`src/rtl/sys_regfile_ctrl.sv`:
```
// sys_regfile_ctrl
//   Command-side initiator for the system register file. Parses a byte stream
//   from the UART receive path into write frames (WR_CMD, addr, data) and read
//   frames (RD_CMD, addr). A write frame issues one write-enable pulse. A read
//   frame issues one read-enable pulse, captures the returned data and offers
//   it to the UART transmit path over a valid/ready handshake.
//
//   Optional feature: define REGFILE_CTRL_TIMEOUT_EN to abort partial frames
//   that stall in WR_ADDR, WR_DATA or RD_ADDR for TIMEOUT_CYCLES-1 cycles.
//
// Ports
//   i_clk       system clock
//   i_rst       synchronous active-high reset
//   i_rx_data   received byte
//   i_rx_valid  one-cycle strobe, i_rx_data valid
//   o_rf_addr   register-file address
//   o_rf_wdata  register-file write data
//   o_rf_en_w   register-file write enable (one-cycle pulse)
//   o_rf_en_r   register-file read enable (one-cycle pulse)
//   i_rf_rdata  register-file read data, valid the cycle after o_rf_en_r
//   o_tx_data   byte to transmit
//   o_tx_valid  o_tx_data valid, held until accepted
//   i_tx_ready  transmitter accepts when high with o_tx_valid
//   o_busy      high in every state except IDLE
//   o_err       one-cycle pulse on protocol error
//
// state    | meaning
// ---------+-----------------------------------------------------
// IDLE     | waiting for a command byte
// WR_ADDR  | write frame, waiting for the address byte
// WR_DATA  | write frame, waiting for the data byte
// WR_ISSUE | o_rf_en_w driven this cycle
// RD_ADDR  | read frame, waiting for the address byte
// RD_ISSUE | o_rf_en_r driven this cycle
// RD_WAIT  | register file presents read data this cycle
// TX_SEND  | o_tx_valid held until i_tx_ready
module sys_regfile_ctrl #(
    parameter int              WIDTH          = 8,
    parameter int              ADDR_W         = 4,
    parameter logic [WIDTH-1:0] WR_CMD        = 8'hAA,
    parameter logic [WIDTH-1:0] RD_CMD        = 8'hBB,
    parameter int              TIMEOUT_CYCLES = 1024
) (
    input  logic              i_clk,
    input  logic              i_rst,
    input  logic [WIDTH-1:0]  i_rx_data,
    input  logic              i_rx_valid,
    output logic [ADDR_W-1:0] o_rf_addr,
    output logic [WIDTH-1:0]  o_rf_wdata,
    output logic              o_rf_en_w,
    output logic              o_rf_en_r,
    input  logic [WIDTH-1:0]  i_rf_rdata,
    output logic [WIDTH-1:0]  o_tx_data,
    output logic              o_tx_valid,
    input  logic              i_tx_ready,
    output logic              o_busy,
    output logic              o_err
);

    if (TIMEOUT_CYCLES < 2 || WIDTH <= ADDR_W) begin : g_bad_params
        $error("sys_regfile_ctrl: need TIMEOUT_CYCLES >= 2 and WIDTH > ADDR_W");
    end

    typedef enum logic [2:0] {
        S_IDLE,
        S_WR_ADDR,
        S_WR_DATA,
        S_WR_ISSUE,
        S_RD_ADDR,
        S_RD_ISSUE,
        S_RD_WAIT,
        S_TX_SEND
    } state_t;

    state_t            state, state_n;
    logic [ADDR_W-1:0] addr_n;
    logic [WIDTH-1:0]  wdata_n;
    logic [WIDTH-1:0]  tx_data_n;
    logic              en_w_n, en_r_n, tx_valid_n, busy_n, err_n;
    logic              addr_ok;

    // An address byte is legal only if the bits above the file's address
    // range are all zero.
    assign addr_ok = (i_rx_data[WIDTH-1:ADDR_W] == '0);

`ifdef REGFILE_CTRL_TIMEOUT_EN
    localparam int              TMO_W    = $clog2(TIMEOUT_CYCLES);
    localparam logic [TMO_W-1:0] TMO_LOAD = TMO_W'(TIMEOUT_CYCLES - 1);

    // Down-counter: reloaded on every accepted byte and outside timed states;
    // terminal count 0 equals TIMEOUT_CYCLES-1 cycles without a byte.
    logic [TMO_W-1:0] tmo_cnt, tmo_cnt_n;
    logic             timed_state;

    assign timed_state = (state == S_WR_ADDR) || (state == S_WR_DATA) ||
                         (state == S_RD_ADDR);
`endif

    always_comb begin
        state_n    = state;
        addr_n     = o_rf_addr;
        wdata_n    = o_rf_wdata;
        tx_data_n  = o_tx_data;
        tx_valid_n = o_tx_valid;
        en_w_n     = 1'b0;
        en_r_n     = 1'b0;
        err_n      = 1'b0;

        case (state)
            S_IDLE: begin
                if (i_rx_valid) begin
                    if (i_rx_data == WR_CMD)      state_n = S_WR_ADDR;
                    else if (i_rx_data == RD_CMD) state_n = S_RD_ADDR;
                    else                          err_n   = 1'b1;
                end
            end
            S_WR_ADDR: begin
                if (i_rx_valid) begin
                    if (addr_ok) begin
                        addr_n  = i_rx_data[ADDR_W-1:0];
                        state_n = S_WR_DATA;
                    end else begin
                        err_n   = 1'b1;
                        state_n = S_IDLE;
                    end
                end
            end
            S_WR_DATA: begin
                if (i_rx_valid) begin
                    wdata_n = i_rx_data;
                    en_w_n  = 1'b1;
                    state_n = S_WR_ISSUE;
                end
            end
            S_WR_ISSUE: begin
                err_n   = i_rx_valid;
                state_n = S_IDLE;
            end
            S_RD_ADDR: begin
                if (i_rx_valid) begin
                    if (addr_ok) begin
                        addr_n  = i_rx_data[ADDR_W-1:0];
                        en_r_n  = 1'b1;
                        state_n = S_RD_ISSUE;
                    end else begin
                        err_n   = 1'b1;
                        state_n = S_IDLE;
                    end
                end
            end
            S_RD_ISSUE: begin
                err_n   = i_rx_valid;
                state_n = S_RD_WAIT;
            end
            S_RD_WAIT: begin
                // The file registers its output, so the data is on
                // i_rf_rdata during this cycle.
                err_n      = i_rx_valid;
                tx_data_n  = i_rf_rdata;
                tx_valid_n = 1'b1;
                state_n    = S_TX_SEND;
            end
            S_TX_SEND: begin
                err_n = i_rx_valid;
                if (i_tx_ready) begin
                    tx_valid_n = 1'b0;
                    state_n    = S_IDLE;
                end
            end
            default: begin
                state_n    = S_IDLE;
                tx_valid_n = 1'b0;
            end
        endcase

`ifdef REGFILE_CTRL_TIMEOUT_EN
        tmo_cnt_n = TMO_LOAD;
        if (timed_state && !i_rx_valid) begin
            if (tmo_cnt == '0) begin
                err_n   = 1'b1;
                state_n = S_IDLE;
            end else begin
                tmo_cnt_n = tmo_cnt - 1'b1;
            end
        end
`endif

        busy_n = (state_n != S_IDLE);
    end

    always_ff @(posedge i_clk) begin
        if (i_rst) begin
            state      <= S_IDLE;
            o_rf_addr  <= '0;
            o_rf_wdata <= '0;
            o_rf_en_w  <= 1'b0;
            o_rf_en_r  <= 1'b0;
            o_tx_data  <= '0;
            o_tx_valid <= 1'b0;
            o_busy     <= 1'b0;
            o_err      <= 1'b0;
        end else begin
            state      <= state_n;
            o_rf_addr  <= addr_n;
            o_rf_wdata <= wdata_n;
            o_rf_en_w  <= en_w_n;
            o_rf_en_r  <= en_r_n;
            o_tx_data  <= tx_data_n;
            o_tx_valid <= tx_valid_n;
            o_busy     <= busy_n;
            o_err      <= err_n;
        end
    end

`ifdef REGFILE_CTRL_TIMEOUT_EN
    always_ff @(posedge i_clk) begin
        if (i_rst) tmo_cnt <= TMO_LOAD;
        else       tmo_cnt <= tmo_cnt_n;
    end
`endif

endmodule
```
`config.mk`:
```
export PLATFORM = asap7
export DESIGN_NAME = sys_regfile_ctrl
export DESIGN_NICKNAME = d
export VERILOG_FILES = /design/src/rtl/sys_regfile_ctrl.sv
export SDC_FILE = /design/constraint.sdc
export NUM_CORES = 1
export LEC_CHECK = 0
export ABC_AREA = 1
export ABC_CLOCK_PERIOD_IN_PS = 280
export BUFFER_PORTS_ARGS = -buffer_cell BUFx2_ASAP7_75t_R
export CAP_MARGIN = 20
export CORE_MARGIN = 1
export CORE_UTILIZATION = 45
export CORNER = TC
export DETAILED_ROUTE_END_ITERATION = 8
export PLACE_DENSITY = 0.77
export SYNTH_ARGS = -nofsm -noshare
export SYNTH_HDL_FRONTEND = slang
export SYNTH_SLANG_ARGS = --single-unit
```
`constraint.sdc`:
```
# times in ps, capacitances in fF
create_clock -name i_clk -period 280 [get_ports i_clk]
set_input_delay 42 -clock i_clk [delete_from_list [all_inputs] [get_ports i_clk]]
set_output_delay 42 -clock i_clk [all_outputs]
set_load 1 [all_outputs]
```
==> results of run 1 <==
report_power, final:
| group | internal, uW | switching [uW] |
|---|---|---|
| Sequential | 120 | 1.19 |
| Combinational | 13.1 | 15.9 |
| Clock | 12.8 | 36.5 |
| Total | 145 | 53.6 |
cell families after synthesis:
group           after synthesis
simple gates                 47
flops                        28
compound gates               50
buf+inv                      45
routing by layer:
layer  track usage, %  vias to the layer above
M7                  0                        -
M6                  0                        0
M5              2.581                        0
M4              3.217                       24
M3              11.15                       76
M2              12.52                      770
M1                  -                      635
path summary, 6_finish.rpt:
check                               to  slack (ps)  cells after the start
max          o_tx_data[1]$_SDFFE_PP0P_          29                      4
min          o_tx_data[1]$_SDFFE_PP0P_           4                      2
min reg2reg    o_tx_valid$_SDFFE_PP0P_          66                      2
max reg2reg  o_tx_data[1]$_SDFFE_PP0P_          29                      4
final cells by class:
class	instances	share of cell area (%)
multi-input cells	97	38.65
flip-flops and latches	28	32.02
repair buffers	54	15.84
inverters	40	6.861
well taps	48	5.489
clock buffers	3	0.8576
clock inverters	1	0.2859
flip-flops by register name, summed over array words and instances (netlist names):
signal	count
o_rf_wdata	8
o_rf_en_r	1
o_rf_en_w	1
o_err	1
o_tx_valid	1
o_rf_addr	4
state	3
o_tx_data	8
o_busy	1
through the flow:
step / total power, uW / area, sq um / utilization, % / hold slack, ps / setup WS [ps]
6_report: 199.0 / 25.50 / 59.25 / 4.187 / 28.74
5_1_grt: 204.5 / 25.50 / 59.25 / 0.9968 / 21.41
4_1_cts: 197.5 / 24.99 / 58.06 / 3.108 / 30.24
3_5_place_dp: 153.8 / 24.70 / 57.38 / 67.66 / 31.92
3_3_place_gp: 153.7 / 24.70 / 57.38 / 67.10 / 33.88
2_1_floorplan: 144.1 / 20.31 / - / 52.84 / 50.02
layout by cell type, fill, tap and decap left out, drive strengths merged:
master and count:
DFFHQN 28, AOI21 12, OAI21 5, NAND3 1
INV 41, AO21 3, AND4 1, AOI22 1
BUF 57, AND2 5, NAND2 21, OR3 1
OA211 9, OA21 20, NOR2 17, AND3 1
worst reg2reg max path, stage by stage, from the launching register on:
cell and delay [ps]:
DFFHQNx1 90, NOR2x1 37, AND2x2 40, INVx1 41
OA21x2 34
==> results.md, run 1 <==
* Status: complete, no violations
* Wire length on M2 at 135 um
* Top Layer Used: M5
* Worst path required time at 322 ps
* Die width at around 8.7 um
* Clock Path Buffers at 2
* M4 Routed Length at 42 um
* Synthesized area at 20.31 sq um
* Top-count cell post-synth: INVx1
* Top-area cell type share of the netlist area at 40.20%
* Inst Count DP at 260
* Cells after Synth at 170
* Register Area at 8.165 sq um
* Cts bufs inserted at 3
* Routability congestion estimate at 0.5130
* Top_reg_cell synth: DFFHQNx1
* Simple logic cell fraction of the synthesized area at between 20% and 30%
* Setup crit end kind: flop
* Yosys cell types at 20
* Total congestion overflow at 0
* Post-Route WL at between 300 and 400 um
* RSZ-0062 raised after global routing: false
* Worst r2r src: state[1]$_SDFF_PP0_
* CTS tree: built
* Vias in the first global route at 1423
* Row count at 24
* Crit-path max cell delay at 90 ps
* Post-DR wirelength/cell at 1.362 um
* Drt first pass iters at 2
* CORE AREA at 43.04 sq um
* Initial drt markers at 17
* Setup TNS at 0 ps
* Area grow syn2layout at 25.56%
* H-Tree Depth at 1
* Nature of the critical path startpoint: flop
* DP Wirelength at around 290 um
* Max frequency at between 3000 and 4000 MHz
* Post-layout min period at about 250 ps
* # Post-CTS Setup Buffers at 0
* I/O pin total at between 40 and 50
* Final-report setup violation count at 0
* CP top delay family: flip-flops
* Die Area at around 76 sq um
* DR WL M3 at 171 um
* Synth Register Bits at 28
* Warnings, synthesis at 1
* Gr usage total at roughly 6%
* Footprint of the multi-input gates at between 9 and 10 sq um
* Headroom to the max-slew limit at 75.36%
* Layout Skew at approximately 3.7 ps
* Crit path cell chain: NOR2x1, AND2x2, INVx1, OA21x2
* Complex-gate fraction of the synthesized area at between 20 and 30%
* Final Hold Fails at 0
* Vias at around 1500
* Drt via density at about 5.6
* Seq/Total Area, Yosys at 40.20%
* Fill cells at 238
* CTS sink cnt at 28
* Fin crit share at about 90%
* PortBufs at 44
* Hold_sp: i_rf_rdata[1]
* Maximum VDD drop at 2.494 mV
* Post-synthesis adder-cell area fraction at 0%
* # Max-Cap Violations at 0
* Worst-path clk slew at about 50 ps
* Die Ht at 8.718 um
* Largest net degree at the start of global routing at 18
* Top cells by area, synth: DFFHQNx1 40%, OA21x2 10%, INVx1 8.6%
* XOR/XNOR share of the synthesized area at 0%
* Crit Path Max Fanout at 9
* Global-route wire length before repair at 589 um
* Routed Antenna Nets at 0
* Critical path type: reg2reg
* DRC Markers at 0
* Post-cts repair resize count at 0
* Worst slew pin tran at around 80 ps
* Nets at 244
* Buffers and inverters on the worst path at 1
* Hold_buf cts at 0
* PwrDens at 7803 nW/um^2
* Leakage at around 0.024 uW
* Fraction of registers with async set or reset after synthesis at 0%
* Post-synth top cells: 40 x INVx1, 28 x DFFHQNx1, 20 x OA21x2
* Non-filler cells, final at around 270
* Final Max Tran Viols at 0
* Initial core utilization at 47.19%
* Skew-Pair Late Insertion Delay at just over 50 ps
* Hold Path Class: in2reg
* Mapped Avg Cell Area at 0.1195 sq um
* Ant diodes at 0
* Syn_nets at 190
* Critical Path Source: state[1]$_SDFF_PP0_
* Clock root cell: BUFx2
* Arrival time at the worst endpoint at about 290 ps
* Share of cells above drive strength 1 at a little over two fifths
* Slowest-stage cell, CP: DFFHQNx1
* Largest family of logic cells by synthesized area: compound AO/OA/AOI/OAI gates
* Area leader, netlist: DFFHQNx1
No activity file was read; power rests on OpenSTA's default activity.
==> run 2: changes to the inputs <==
--- a/config.mk
+++ b/config.mk
@@ -12,6 +12,7 @@
 export CORE_MARGIN = 1
 export CORE_UTILIZATION = 45
 export CORNER = TC
+export CTS_BUF_LIST = BUFx8_ASAP7_75t_R
 export DETAILED_ROUTE_END_ITERATION = 8
 export PLACE_DENSITY = 0.77
 export SYNTH_ARGS = -nofsm -noshare
==> results.md, run 2 (same netlist as run 1, synthesis figures left out) <==
* Headroom to the max-slew limit at 75.09%
* Row count at 24
* Most Crowded Layer GR: M2
* Post-Route WL at 362 um
* Drt first pass iters at 2
* PwrDens at 8902 nW/um^2
* Hold_buf cts at 0
* Skew-Pair Late Insertion Delay at 47 ps
* Most common cell after layout, fill and taps aside: BUFx2
* Crit Path Max Fanout at 9
* Worst r2r src: state[1]$_SDFF_PP0_
* Maximum VDD drop at around 3.4 mV
* Largest net degree at the start of global routing at 18
* Post-cts repair resize count at 0
* Worst path required time at between 300 and 400 ps
* Initial drt markers at 7
* Capture point of the worst reg-to-reg path: o_tx_data[7]$_SDFFE_PP0P_
* Layout Skew at about 2 ps
* Wire length on M2 at 133 um
* Fin crit share at 87.53%
* Critical Path Source: state[1]$_SDFF_PP0_
* CORE AREA at between 40 and 50 sq um
* Worst-case reg-to-reg path depth at 4
* Hold Path Class: in2reg
* Ant diodes at 0
* Inst Count DP at 260
* # Max-Cap Violations at 0
* Max frequency at 4080 MHz
* Routed Antenna Nets at 0
* Total power at approximately 230 uW
* Commonest non-fill, non-tap cells in the layout: 44 x BUFx2, 40 x INVx1, 28 x DFFHQNx1
* M4 usage at under 10%
* Final Hold Fails at 0
* Die Area at ~76 sq um
* Nets at roughly 240
* Die width at between 8 and 9 um
* Gr usage total at between 6 and 7%
* Area grow syn2layout at 24.55%
* Setup crit end kind: flop
* M4 Routed Length at 46 um
* Global-route wire length before repair at between 500 and 600 um
* Vias at 1484
* Drt via density at 5.621
* RSZ-0062 raised after global routing: false
* DR WL M3 at 159 um
* Reg2reg setup slack at 35 ps
* Leakage at 0.02420 uW
* Crit path capture: o_tx_data[7]$_SDFFE_PP0P_
* Nature of the critical path startpoint: flop
* Die Ht at 8.718 um
* DRC Markers at 0
* Setup TNS at 0 ps
* Clock Path Buffers at 2
* H-Tree Depth at 1
* I/O pin total at 45
* Vias in the first global route at 1435
* Total congestion overflow at 0
* Critical path type: reg2reg
* Arrival time at the worst endpoint at 281 ps
* Final Instance Area at 25.30 sq um
* M2 Track Usage GR at 12.32%
* Clock root cell: BUFx8
* Status: complete, no violations
* Routability congestion estimate at 0.5130
* Top Registers: o_rf_wdata (8), o_tx_data (8), o_rf_addr (4)
* Final Max Tran Viols at 0
* Initial core utilization at 47.19%
* Non-filler cells, final at 264
* Cts bufs inserted at 3
* Hold_sp: i_rf_rdata[2]
* Final-report setup violation count at 0
* Post-layout min period at 245.1 ps
* Worst-path clk slew at 20 ps
* CTS sink cnt at 28
* Fill cells at 237
* # Post-CTS Setup Buffers at 0
* Worst slew pin tran at 79.71 ps
* PortBufs at 44
* Post-DR wirelength/cell at roughly 1.4 um
* CTS tree: built
* Share of cells above drive strength 1 at approximately two fifths
* DP Wirelength at 291 um
* Final core utilization at 58.77%
* M3 usage at 11.40%
* Dpl cell area at 24.70 sq um
-- run 2: worst min path at each step --
stage	to	slack, ps	cells past startpoint
after floorplan	o_rf_addr[0]$_SDFFE_PP0P_	53	1
after global placement	o_tx_valid$_SDFFE_PP0P_	67	2
after detailed placement	o_tx_valid$_SDFFE_PP0P_	68	2
after CTS	o_tx_data[2]$_SDFFE_PP0P_	17	2
after global routing	o_tx_data[2]$_SDFFE_PP0P_	16	2
final	o_tx_data[2]$_SDFFE_PP0P_	17	2
-- run 2: final cells by class --
type	count	area (sq um)	area share [%]
inverters	40	1.750	6.916
clock buffers	3	0.5249	2.075
well taps	48	1.400	5.533
clock inverters	1	0.07290	0.2882
repair buffers	47	3.528	13.95
flip-flops and latches	28	8.165	32.28
multi-input cells	97	9.856	38.96
-- run 2: metrics by stage --
stage,hold WS (ps),setup WS [ps]
final,16.84,34.93
after CTS,17.03,35.33
after global placement,67.10,33.88
after floorplan,52.84,50.02
after global routing,15.73,25.14
after detailed placement,67.66,31.92
-- run 2: where the power goes --
part / switching [uW] / internal [uW]
registers: 1.21 / 120
logic: 15.4 / 11.9
clock network: 38.1 / 38.3
total: 54.7 / 170
-- run 2: per-layer routing --
metal  up-vias  part of all wire (%)
M1         621                     -
M2         749                    37
M3          85                    44
M4          29                    13
M5           0                   6.4
M6           0                     0
M7           -                     0
-- run 2: worst max-delay path, stage by stage, from the launching register on --
cell      delay (ps)
DFFHQNx1          83
NOR2x1            37
AND2x2            40
INVx1             40
OA21x2            33
==> run 3: changes to the inputs <==
--- a/config.mk
+++ b/config.mk
@@ -8,12 +8,13 @@
 export ABC_AREA = 1
 export ABC_CLOCK_PERIOD_IN_PS = 280
 export BUFFER_PORTS_ARGS = -buffer_cell BUFx2_ASAP7_75t_R
-export CAP_MARGIN = 20
+export CAP_MARGIN = 25
 export CORE_MARGIN = 1
 export CORE_UTILIZATION = 45
 export CORNER = TC
 export CTS_BUF_LIST = BUFx8_ASAP7_75t_R
 export DETAILED_ROUTE_END_ITERATION = 8
+export MAX_ROUTING_LAYER = M5
 export PLACE_DENSITY = 0.77
 export SYNTH_ARGS = -nofsm -noshare
 export SYNTH_HDL_FRONTEND = slang
==> results.md, run 3 (same netlist as run 1, synthesis figures left out) <==
* Setup TNS at 0 ps
* Die Ht at 8.718 um
* DRC Markers at 0
* Initial drt markers at 17
* Final-report setup violation count at 0
* Hold Path Stages at 2
* Global-route wire length before repair at 613 um
* Share of cells above drive strength 1 at 40.74%
* Post-layout min period at 246.5 ps
* Final Hold Fails at 0
* H-Tree Depth at 1
* Nature of the critical path startpoint: flop
* Row count at 24
* Max frequency at 4056 MHz
* Total congestion overflow at 0
* Routability congestion estimate at 0.5712
* Worst path required time at 316 ps
* Area grow syn2layout at 24.55%
* Vias in the first global route at 1463
* Non-filler cells, final at 264
* Maximum VDD drop at 2.818 mV
* Status: complete, no violations
* Commonest non-fill, non-tap cells in the layout: 44 x BUFx2, 40 x INVx1, 28 x DFFHQNx1
* Internal power at 170.4 uW
* Hold Path Class: in2reg
* Setup crit end kind: flop
* Worst r2r src: state[1]$_SDFF_PP0_
* Inst Count DP at between 200 and 300
* Worst-path clk slew at 20 ps
* Nets at 237
* Layout Skew at between 2 and 2.5 ps
* Drt via density at between 5 and 6
* Final Max Tran Viols at 0
* Fin crit share at 88.05%
* End of the worst hold path: o_tx_data[5]$_SDFFE_PP0P_
* Fill cells at 245
* # Max-Cap Violations at 0
* Hold_sp: i_rf_rdata[5]
* Critical path type: reg2reg
* CTS sink cnt at 28
* Arrival time at the worst endpoint at 282 ps
* PwrDens at 8912 nW/um^2
* CTS tree: built
* Headroom to the max-slew limit at 75.62%
* Drt first pass iters at 2
* Top Registers: o_rf_wdata (8), o_tx_data (8), o_rf_addr (4)
* I/O pin total at 45
* Worst slew pin tran at roughly 78 ps
* Sw Ratio at 24.42%
* Gr usage total at 8.149%
* Clock root cell: BUFx8
* Clock Path Buffers at 2
* Reg2reg setup slack at 33 ps
* RSZ-0062 raised after global routing: false
* CORE AREA at 43.04 sq um
* Post-Route WL at 362 um
* Crit Path Max Fanout at 9
* # Post-CTS Setup Buffers at 0
* Initial core utilization at 47.19%
* Comb pwr share at 12.1%
* Post-cts repair resize count at 0
* Sequential power share at 53.9%
* Worst-case reg-to-reg path depth at 4
* Ant diodes at 0
* DP Wirelength at 286.4 um
* Skew-Pair Late Insertion Delay at 47 ps
* Capture point of the worst reg-to-reg path: o_tx_data[0]$_SDFFE_PP0P_
* Most common cell after layout, fill and taps aside: BUFx2
* Routed Antenna Nets at 0
* Vias at 1437
* Leakage at 0.02420 uW
* Die width at 8.718 um
* Largest net degree at the start of global routing at 18
* Switching pwr at 55.06 uW
* Hold_buf cts at 0
* PortBufs at 44
* Post-DR wirelength/cell at 1.371 um
* Die Area at 76.00 sq um
* Cts bufs inserted at 3
* Clk pwr share at 34.0%
-- run 3: cell counts in the layout (fill, tap and decap cells not counted) --
No cell type changed its count.
-- run 3: worst max-delay path by stage --
stage	startpoint	slack, ps	cells after the start	end
6_report	state[1]$_SDFF_PP0_	33	4	o_tx_data[0]$_SDFFE_PP0P_
5_1_grt	state[1]$_SDFF_PP0_	23	4	o_tx_data[0]$_SDFFE_PP0P_
4_1_cts	state[1]$_SDFF_PP0_	34	4	o_tx_data[0]$_SDFFE_PP0P_
3_5_place_dp	state[1]$_SDFF_PP0_	32	4	o_tx_data[7]$_SDFFE_PP0P_
3_3_place_gp	state[1]$_SDFF_PP0_	35	4	o_tx_data[5]$_SDFFE_PP0P_
2_1_floorplan	state[2]$_SDFF_PP0_	50	5	o_rf_addr[0]$_SDFFE_PP0P_
-- run 3: worst max-delay path, stage by stage (launching register included) --
cell and delay, ps:
DFFHQNx1 84, NOR2x1 37, AND2x2 40, INVx1 39, OA21x2 33
-- run 3: power groups by stage --
stage               Clock, uW  Combinational (uW)  Sequential, uW
finish                   76.7                27.3             121
global route             80.9                28.7             121
CTS                      77.5                27.4             122
detailed placement          0                27.4             126
global placement            0                27.4             126
floorplan                   0                18.1             126
-- run 3: layout make-up --
type                            count  area (sq um)  share of cell area, %
Tap cell                           48         1.400                  5.533
Inverter                           40         1.750                  6.916
Timing Repair Buffer               47         3.528                  13.95
Multi-Input combinational cell     97         9.856                  38.96
Clock inverter                      1       0.07290                 0.2882
Clock buffer                        3        0.5249                  2.075
Sequential cell                    28         8.165                  32.28
-- run 3: metrics by stage --
stage	total power [uW]	utilization, %	instance area (sq um)	hold WS [ps]	setup WS, ps
after floorplan	144.1	-	20.31	52.84	50.02
after global placement	153.7	57.38	24.70	67.08	35.33
after detailed placement	153.6	57.38	24.70	67.88	31.67
after CTS	226.6	58.77	25.30	17.07	34.35
after global routing	231.1	58.77	25.30	15.03	23.32
final	225.5	58.77	25.30	16.61	33.45
-- run 3: per-layer routing --
layer	GRT usage [%]	up-vias	routed length (um)
M1	-	621	-
M2	13.29	710	151
M3	11.82	77	161
M4	2.038	29	24
M5	3.591	0	24
M6	-	0	0
M7	-	-	0
